===== src/rtl/onehot_decoder_timed.sv =====
// Purpose : timed 3-to-8 decoder; code 0 drives line 7 and code 7 drives line 0.
//           The selected line is held for HOLD_CYCLES, then an optional idle GAP follows.
// Latency : the one-hot line is visible the cycle after the accepting edge.
//           done pulses for one cycle after the pulse ends.
// Backpr. : in_ready is high only in IDLE. Nothing is queued.
//           The producer holds in_code/in_valid until it sees in_ready.
// Ports   : clk/rst_n (async active-low) | in_valid, in_ready, in_code[2:0]
//           out_onehot[7:0], out_valid, last_code[2:0], done
module onehot_decoder_timed #(
  parameter int unsigned HOLD_CYCLES = 4,
  parameter int unsigned GAP_CYCLES  = 1,
  parameter int unsigned CNT_W       = 8
) (
  input  logic       clk,
  input  logic       rst_n,
  input  logic       in_valid,
  output logic       in_ready,
  input  logic [2:0] in_code,
  output logic [7:0] out_onehot,
  output logic       out_valid,
  output logic [2:0] last_code,
  output logic       done
);

  // A hold length of 0 would be meaningless, so it behaves as 1.
  localparam int unsigned HOLD_EFF = (HOLD_CYCLES == 0) ? 1 : HOLD_CYCLES;
  // Counters load N-1 and run down to 0, giving exactly N cycles in the state.
  localparam logic [CNT_W-1:0] HOLD_LOAD = CNT_W'(HOLD_EFF - 1);
  localparam logic [CNT_W-1:0] GAP_LOAD  =
    CNT_W'((GAP_CYCLES == 0) ? 32'd0 : GAP_CYCLES - 1);

  typedef enum logic [1:0] {
    ST_IDLE = 2'd0,
    ST_HOLD = 2'd1,
    ST_GAP  = 2'd2
  } state_e;

  state_e           state_q, state_d;
  logic [CNT_W-1:0] cnt_q, cnt_d;
  logic [7:0]       onehot_q, onehot_d;
  logic             valid_q, valid_d;
  logic [2:0]       last_q, last_d;
  logic             done_q, done_d;
  logic             accept;

  always_ff @(posedge clk or negedge rst_n) begin
    if (!rst_n) begin
      state_q  <= ST_IDLE;
      cnt_q    <= '0;
      onehot_q <= 8'h00;
      valid_q  <= 1'b0;
      last_q   <= 3'b000;
      done_q   <= 1'b0;
    end else begin
      state_q  <= state_d;
      cnt_q    <= cnt_d;
      onehot_q <= onehot_d;
      valid_q  <= valid_d;
      last_q   <= last_d;
      done_q   <= done_d;
    end
  end

  always_comb begin
    state_d  = state_q;
    cnt_d    = cnt_q;
    onehot_d = onehot_q;
    valid_d  = valid_q;
    last_d   = last_q;
    done_d   = 1'b0;     // done is a single-cycle pulse unless re-raised
    in_ready = (state_q == ST_IDLE);
    accept   = in_valid && in_ready;

    unique case (state_q)
      ST_IDLE: begin
        if (accept) begin
          // Bit (7 - code) is set; shifting the MSB right by the code is equivalent.
          onehot_d = 8'h80 >> in_code;
          valid_d  = 1'b1;
          last_d   = in_code;
          cnt_d    = HOLD_LOAD;
          state_d  = ST_HOLD;
        end
      end
      ST_HOLD: begin
        if (cnt_q != '0) begin
          cnt_d = cnt_q - CNT_W'(1);
        end else begin
          onehot_d = 8'h00;
          valid_d  = 1'b0;
          done_d   = 1'b1;
          if (GAP_CYCLES == 0) begin
            state_d = ST_IDLE;
          end else begin
            cnt_d   = GAP_LOAD;
            state_d = ST_GAP;
          end
        end
      end
      ST_GAP: begin
        if (cnt_q != '0) begin
          cnt_d = cnt_q - CNT_W'(1);
        end else begin
          state_d = ST_IDLE;
        end
      end
      default: begin
        state_d = ST_IDLE;
      end
    endcase
  end

  assign out_onehot = onehot_q;
  assign out_valid  = valid_q;
  assign last_code  = last_q;
  assign done       = done_q;

endmodule


===== config.mk =====
export PLATFORM = asap7
export DESIGN_NAME = onehot_decoder_timed
export DESIGN_NICKNAME = d
export VERILOG_FILES = /design/src/rtl/onehot_decoder_timed.sv
export SDC_FILE = /design/constraint.sdc
export NUM_CORES = 1
export LEC_CHECK = 0
export ABC_CLOCK_PERIOD_IN_PS = 290
export BUFFER_PORTS_ARGS = -buffer_cell BUFx2_ASAP7_75t_R
export CELL_PAD_IN_SITES_DETAIL_PLACEMENT = 0
export CELL_PAD_IN_SITES_GLOBAL_PLACEMENT = 1
export CORE_UTILIZATION = 35
export CORNER = WC
export DETAILED_ROUTE_END_ITERATION = 7
export MAX_ROUTING_LAYER = M5
export PLACE_DENSITY = 0.66
export SLEW_MARGIN = 0
export SYNTH_ARGS = -nofsm -noshare
export SYNTH_HDL_FRONTEND = slang
export SYNTH_SLANG_ARGS = --single-unit

===== constraint.sdc =====
# times in ps, capacitances in fF
create_clock -name clk -period 290 [get_ports clk]
set_input_delay 43.5 -clock clk [delete_from_list [all_inputs] [get_ports clk]]
set_output_delay 43.5 -clock clk [all_outputs]
set_load 2 [all_outputs]

==> flow_summary.ini, run 1 <==
[clocking]
cts_tree = done
cts.sinks = 23
cts_buffer_depth = 2
cts_buffers = 3
cts-root-buf = BUFx2
clk_transition_reported_paths_ps = 63
clk_latency_ps = 73
h-tree-depth = 1

[timing]
finalHoldViolCount = 0
worst_pin_slew_ps = 156.0
clock_skew_ps = 8.390
fmaxAchievable_ghz = 2.906
finalSetupTns_ps = -865.6
layout_setup_ws_ps = -54.11
grt_setup_unrepaired = true
min_period_ps = 344.1
fin_crit_sh = 1.187
finalMaxSlewViolations = 0
setup_viol = 23
whs_ps = 6.831
maxSlewHeadroom = 0.5124

[synthesis]
synth_cell_types = 31
ys_seq_area_frac = 0.4709
synth-seq-cells = 23
avgSynthCellArea_um2 = 0.1414
yosysWarningCount = 1
netlist_instances = 131
synth_area_um2 = 18.52

[worst_setup_path]
cp_cell_sequence = BUFx6f -> BUFx12f -> XNOR2x2 -> AO21x2 -> AO21x1 -> OAI21x1
crit_slowest_cell = DFFASRHQNx1
rrSetupSlack_ps = -54
startpoint = state_q[1]
critical_path_depth = 6
critPathLaunchType = flip-flop
crit_type = reg -> reg
crit_path_end_kind = flip-flop
crit_required_ps = 335
crit_fanout = 6
r2r_cells = 6
cp_top_family = flip-flops
worstSetupEndpoint = cnt_q[6]
r2r_start = state_q[1]
rr_endpoint = cnt_q[6]
arrival_ps = 389
cp_slowest_stage_delay_ps = 105
crit_buf_inv = 2

[layout]
diodes = 0
fill_cells = 304
final_area_um2 = 25.84
finalNetCount = 209
post_route_cells_drive_above_1_share = 0.4158
area_growth_pct = 39.52

[routing]
antenna_left = 0
wl_per_cell_um = 1.343
wl_um = 341
wl_m3_um = 169
vias = 1383
m2_length_um = 141
drt_iter0_markers = 28
vias_per_cell = 5.445
drc = 0
first_pass_iters = 2
wl_m4_um = 14

[power_and_ir_drop]
p_leak_uw = 0.3009
vdd_drop_max_mv = 3.433
p_per_area_nw_per_um2 = 16800
total_power_uw = 434.1

[grt]
grt_overflow = 0
grt_pass1_vias = 1276
grt_pass1_wl_um = 566
grt_max_degree = 24
grt_use_total = 0.06588

[floorplan]
die_area_um2 = 85.99
rows = 26
initial_core_util = 0.3645
io_pins = 20
die_y_um = 9.273
die_x_um = 9.273
core_area_um2 = 50.80

[place]
port_buffers = 19
hpwl_um = 256.7
globalplace.congestion = 0.5260
place_area_um2 = 23.02

[run_status]
status = complete, but fails checks
violations = negative setup slack

[run]
drv_cap = 0

[min_path]
hp-class = in -> async
-- final cells by class --
class	instances	area, um^2	share of cell area
Multi-Input combinational cell	77	8.340	0.3228
Clock buffer	4	0.2916	0.01129
Inverter	21	0.9769	0.03781
Tap cell	52	1.516	0.05869
Sequential cell	23	8.719	0.3375
Timing Repair Buffer	54	4.986	0.1930
Tie cell	23	1.006	0.03894
-- cells by family (layout without fill, tap and decap cells) --
family | after synthesis | after routing | share of synthesized area
XOR/XNOR | 2 | 2 | 0.01732
flip-flops | 23 | 23 | 0.4709
buffers and inverters | 30 | 79 | 0.09921
AND/OR/NAND/NOR | 39 | 39 | 0.2008
AO/OA/AOI/OAI | 36 | 36 | 0.2094
other | 1 | 23 | 0.002362
-- worst reg2reg max path, delay by kind of cell (launching register included) --
kind,cells,stage delay [ps]
AOI/OAI and AO/OA,3,101
xor gates and xnor gates,1,45
buffers and inverters,2,65
DFF,1,105
-- worst min path at each step --
stage                           from            end  slack (ps)  depth (start not counted)
after detailed placement       rst_n  out_onehot[7]          79                          1
after CTS                 in_code[2]  out_onehot[4]           2                          3
after global routing      in_code[0]  out_onehot[3]           6                          3
after global placement         rst_n  out_onehot[7]          79                          1
final                          rst_n       cnt_q[2]           7                          2
after floorplan                rst_n       cnt_q[0]          15                          0
-- report_power, final --
| part | internal, uW | leakage, uW | switching (uW) |
|---|---|---|---|
| Combinational | 145 | 0.248 | 127 |
| Clock | 11.0 | 0.00377 | 22.3 |
| Sequential | 110 | 0.0491 | 18.2 |
| Total | 266 | 0.301 | 167 |
-- placed cells by master, fill, tap and decap left out, types with 3 or more instances in the layout --
master,count
AO21x1,12
NAND2x1,4
BUFx6f,7
OAI21x1,13
TIEHIx1,23
NAND2x2,4
NOR2x1,4
OA21x2,3
INVx1,18
OR4x1,4
BUFx3,8
DFFASRHQNx1,23
OR3x1,5
BUFx2,40
AND2x2,4
AND3x1,5
-- cells in the mapped netlist, drive strengths merged --
cell type / instances / area, um^2
AO221: 1 / 0.1458
OA211: 2 / 0.2333
TIEHI: 1 / 0.04374
OR2: 1 / 0.08748
NAND2: 8 / 0.6998
XOR2: 1 / 0.1604
AND3: 7 / 0.6269
OAI22: 1 / 0.1458
NOR3: 1 / 0.1604
OAI21: 13 / 1.516
OR4: 4 / 0.4082
AND4: 2 / 0.2333
OR3: 5 / 0.4374
OA21: 3 / 0.3062
XNOR2: 1 / 0.1604
AND2: 5 / 0.4374
AO22: 2 / 0.2770
AND5: 1 / 0.1166
AOI21: 1 / 0.1166
BUF: 9 / 0.9040
NOR2: 4 / 0.3499
INV: 21 / 0.9331
AO21: 13 / 1.137
DFFASRHQN: 23 / 8.719
NAND3: 1 / 0.1604
-- stage by stage --
stage | instances | worst slack [ps] | util
after floorplan | 153 | -33.85 | -
after global placement | 234 | -34.01 | 0.4532
after detailed placement | 234 | -38.06 | 0.4532
after CTS | 245 | -49.66 | 0.4831
after global routing | 254 | -60.38 | 0.5086
final | 254 | -54.11 | 0.5086
-- registers in the layout, summed over array words and instances, names as in the netlist --
register / flops
done: 1
out_onehot: 8
cnt_q: 8
state_q: 2
out_valid: 1
last_code: 3
-- what timing repair did --
action                                  in CTS  in global routing
resized for setup                           21                 15
endpoints found under the hold margin       23                  1
endpoints found under the setup margin      23                 28
pin swaps                                   15                 15
hold buffers                                 1                  1
setup buffers                                6                  8
-- routing by layer --
metal  up-vias  global-route usage  part of all wire
M1         552                   -                 -
M2         772              0.1168              0.41
M3          44             0.09591              0.50
M4          15             0.01275             0.041
M5           0             0.02219             0.044
M6           0                   -                 0
M7           -                   -                 0
(Power assumes the default switching activity.)
==> run 2: changes to the inputs <==
--- a/config.mk
+++ b/config.mk
@@ -15,4 +15,5 @@
 export MAX_ROUTING_LAYER = M5
 export PLACE_DENSITY = 0.66
+export SETUP_SLACK_MARGIN = 20.0
 export SLEW_MARGIN = 0
 export SYNTH_ARGS = -nofsm -noshare
==> constraint.sdc (replaced) <==
# times in ps, capacitances in fF
create_clock -name clk -period 290 [get_ports clk]
set_input_delay 43.5 -clock clk [delete_from_list [all_inputs] [get_ports clk]]
set_output_delay 43.5 -clock clk [all_outputs]
set_load 0.5 [all_outputs]
==> flow_summary.ini, run 2 (synthesis results as in run 1) <==
[clocking]
clk_transition_reported_paths_ps = 63
cts_buffers = 3
h-tree-depth = 1
cts_tree = done
cts-root-buf = BUFx2
cts_buffer_depth = 2
clk_latency_ps = 72
cts.sinks = 23

[run]
drv_cap = 0

[layout]
diodes = 0
post_route_cells_drive_above_1_share = 0.4413
final_cell_mix = BUFx2, DFFASRHQNx1, TIEHIx1
final_common_cell = BUFx2
final_core_util = 0.5198
fill_cells = 283
fin_cells = 265
area_growth_pct = 42.60
finalNetCount = 220

[worst_setup_path]
crit_path_end_kind = flip-flop
startpoint = cnt_q[1]
crit_slowest_cell = DFFASRHQNx1
arrival_ps = 408
crit_buf_inv = 0
critPathLaunchType = flip-flop
r2r_cells = 4
cp_slowest_stage_delay_ps = 109
rr_endpoint = out_onehot[0]
crit_type = reg -> reg
crit_fanout = 8
cp_cell_sequence = AND4x2 -> AND3x2 -> OA21x2 -> OAI22x1
crit_required_ps = 361
cp_top_family = simple AND/OR/NAND/NOR gates
r2r_start = cnt_q[1]
worstSetupEndpoint = out_onehot[0]
critical_path_depth = 4
rrSetupSlack_ps = -47

[timing]
maxSlewHeadroom = 0.5108
layout_setup_ws_ps = -46.66
grt_setup_unrepaired = true
fmaxAchievable_ghz = 2.970
fin_crit_sh = 1.161
worst_pin_slew_ps = 156.5
finalMaxSlewViolations = 0
min_period_ps = 336.7
setup_viol = 23
finalHoldViolCount = 0
clock_skew_ps = 8.075

[routing]
vias = 1442
vias_per_cell = 5.442
drc = 0
wl_um = 349
first_pass_iters = 2
drt_iter0_markers = 32
antenna_left = 0
wl_per_cell_um = 1.317

[floorplan]
die_area_um2 = 85.99
die_x_um = 9.273
rows = 26
die_y_um = 9.273
io_pins = 20
core_area_um2 = 50.80
initial_core_util = 0.3645

[power_and_ir_drop]
p_seq_frac = 0.287
p_sw_uw = 157.7
combinationalPowerShare = 0.617
p_per_area_nw_per_um2 = 16660
p_leak_uw = 0.3061
vdd_drop_max_mv = 3.745
p_int_uw = 281.8
swShare = 0.3585
power_frac_clock = 0.096

[grt]
grt_use_total = 0.06853
grt_max_degree = 24
grt_pass1_wl_um = 591
grt_overflow = 0
grt_pass1_vias = 1298

[place]
globalplace.congestion = 0.5535
dp.cells = 236
hpwl_um = 269
place_ws_ps = -39.76
port_buffers = 19

[run_status]
violations = negative setup slack
status = complete, but fails checks

[min_path]
hold_depth = 3
hp-class = in -> reg
-- run 2: what timing repair did --
item	in CTS	in global routing
setup buffers	11	13
pin swaps	7	13
resized for setup	9	29
endpoints found under the setup margin	33	36
endpoints found under the hold margin	23	0
hold buffers	1	0
-- run 2: worst register-to-register path, delay by kind of cell, from the launching register on --
family          cells  stage delay [ps]
compound gates      2               91
simple gates        2              136
flops               1              109
-- run 2: power by group through the flow --
stage | Clock, uW | Sequential, uW | Combinational (uW)
finish | 42.1 | 126 | 271
global placement | 0 | 135 | 207
global route | 44.7 | 129 | 286
detailed placement | 0 | 135 | 209
CTS | 42.9 | 127 | 239
floorplan | 0 | 130 | 167
-- run 2: cell type report --
type                            instances  area [um^2]  area share
Sequential cell                        23        8.719      0.3302
Multi-Input combinational cell         77        8.340      0.3158
Timing Repair Buffer                   65        5.438      0.2060
Tap cell                               52        1.516     0.05743
Tie cell                               23        1.006     0.03810
Inverter                               21       0.9623     0.03644
Clock buffer                            4       0.4228     0.01601
-- run 2: metal layers --
| metal | share of wire | global-route usage | wire length (um) |
|---|---|---|---|
| M5 | 0.040 | 0.02219 | 14 |
| M7 | 0 | - | 0 |
| M4 | 0.049 | 0.01322 | 17 |
| M2 | 0.42 | 0.1185 | 145 |
| M6 | 0 | - | 0 |
| M3 | 0.49 | 0.1031 | 172 |
-- run 2: through the flow --
step                instance area, um^2  setup TNS (ps)  power [uW]  hold WS (ps)
detailed placement                23.12          -617.7       344.8         78.58
finish                            26.40          -679.7       439.8         3.956
global placement                  23.12          -535.6       342.5         77.63
CTS                               24.68          -747.8       409.2         2.336
global route                      26.40          -922.4       459.6         2.026
floorplan                         19.57          -471.4       297.3         15.25
-- run 2: how the worst min path moves through the flow --
stage | startpoint | endpoint | slack (ps)
5_1_grt | in_code[0] | out_onehot[3] | 2
6_report | in_code[0] | out_onehot[3] | 4
3_5_place_dp | rst_n | cnt_q[5] | 79
2_1_floorplan | rst_n | cnt_q[0] | 15
3_3_place_gp | rst_n | out_onehot[5] | 78
4_1_cts | in_code[2] | out_onehot[7] | 2
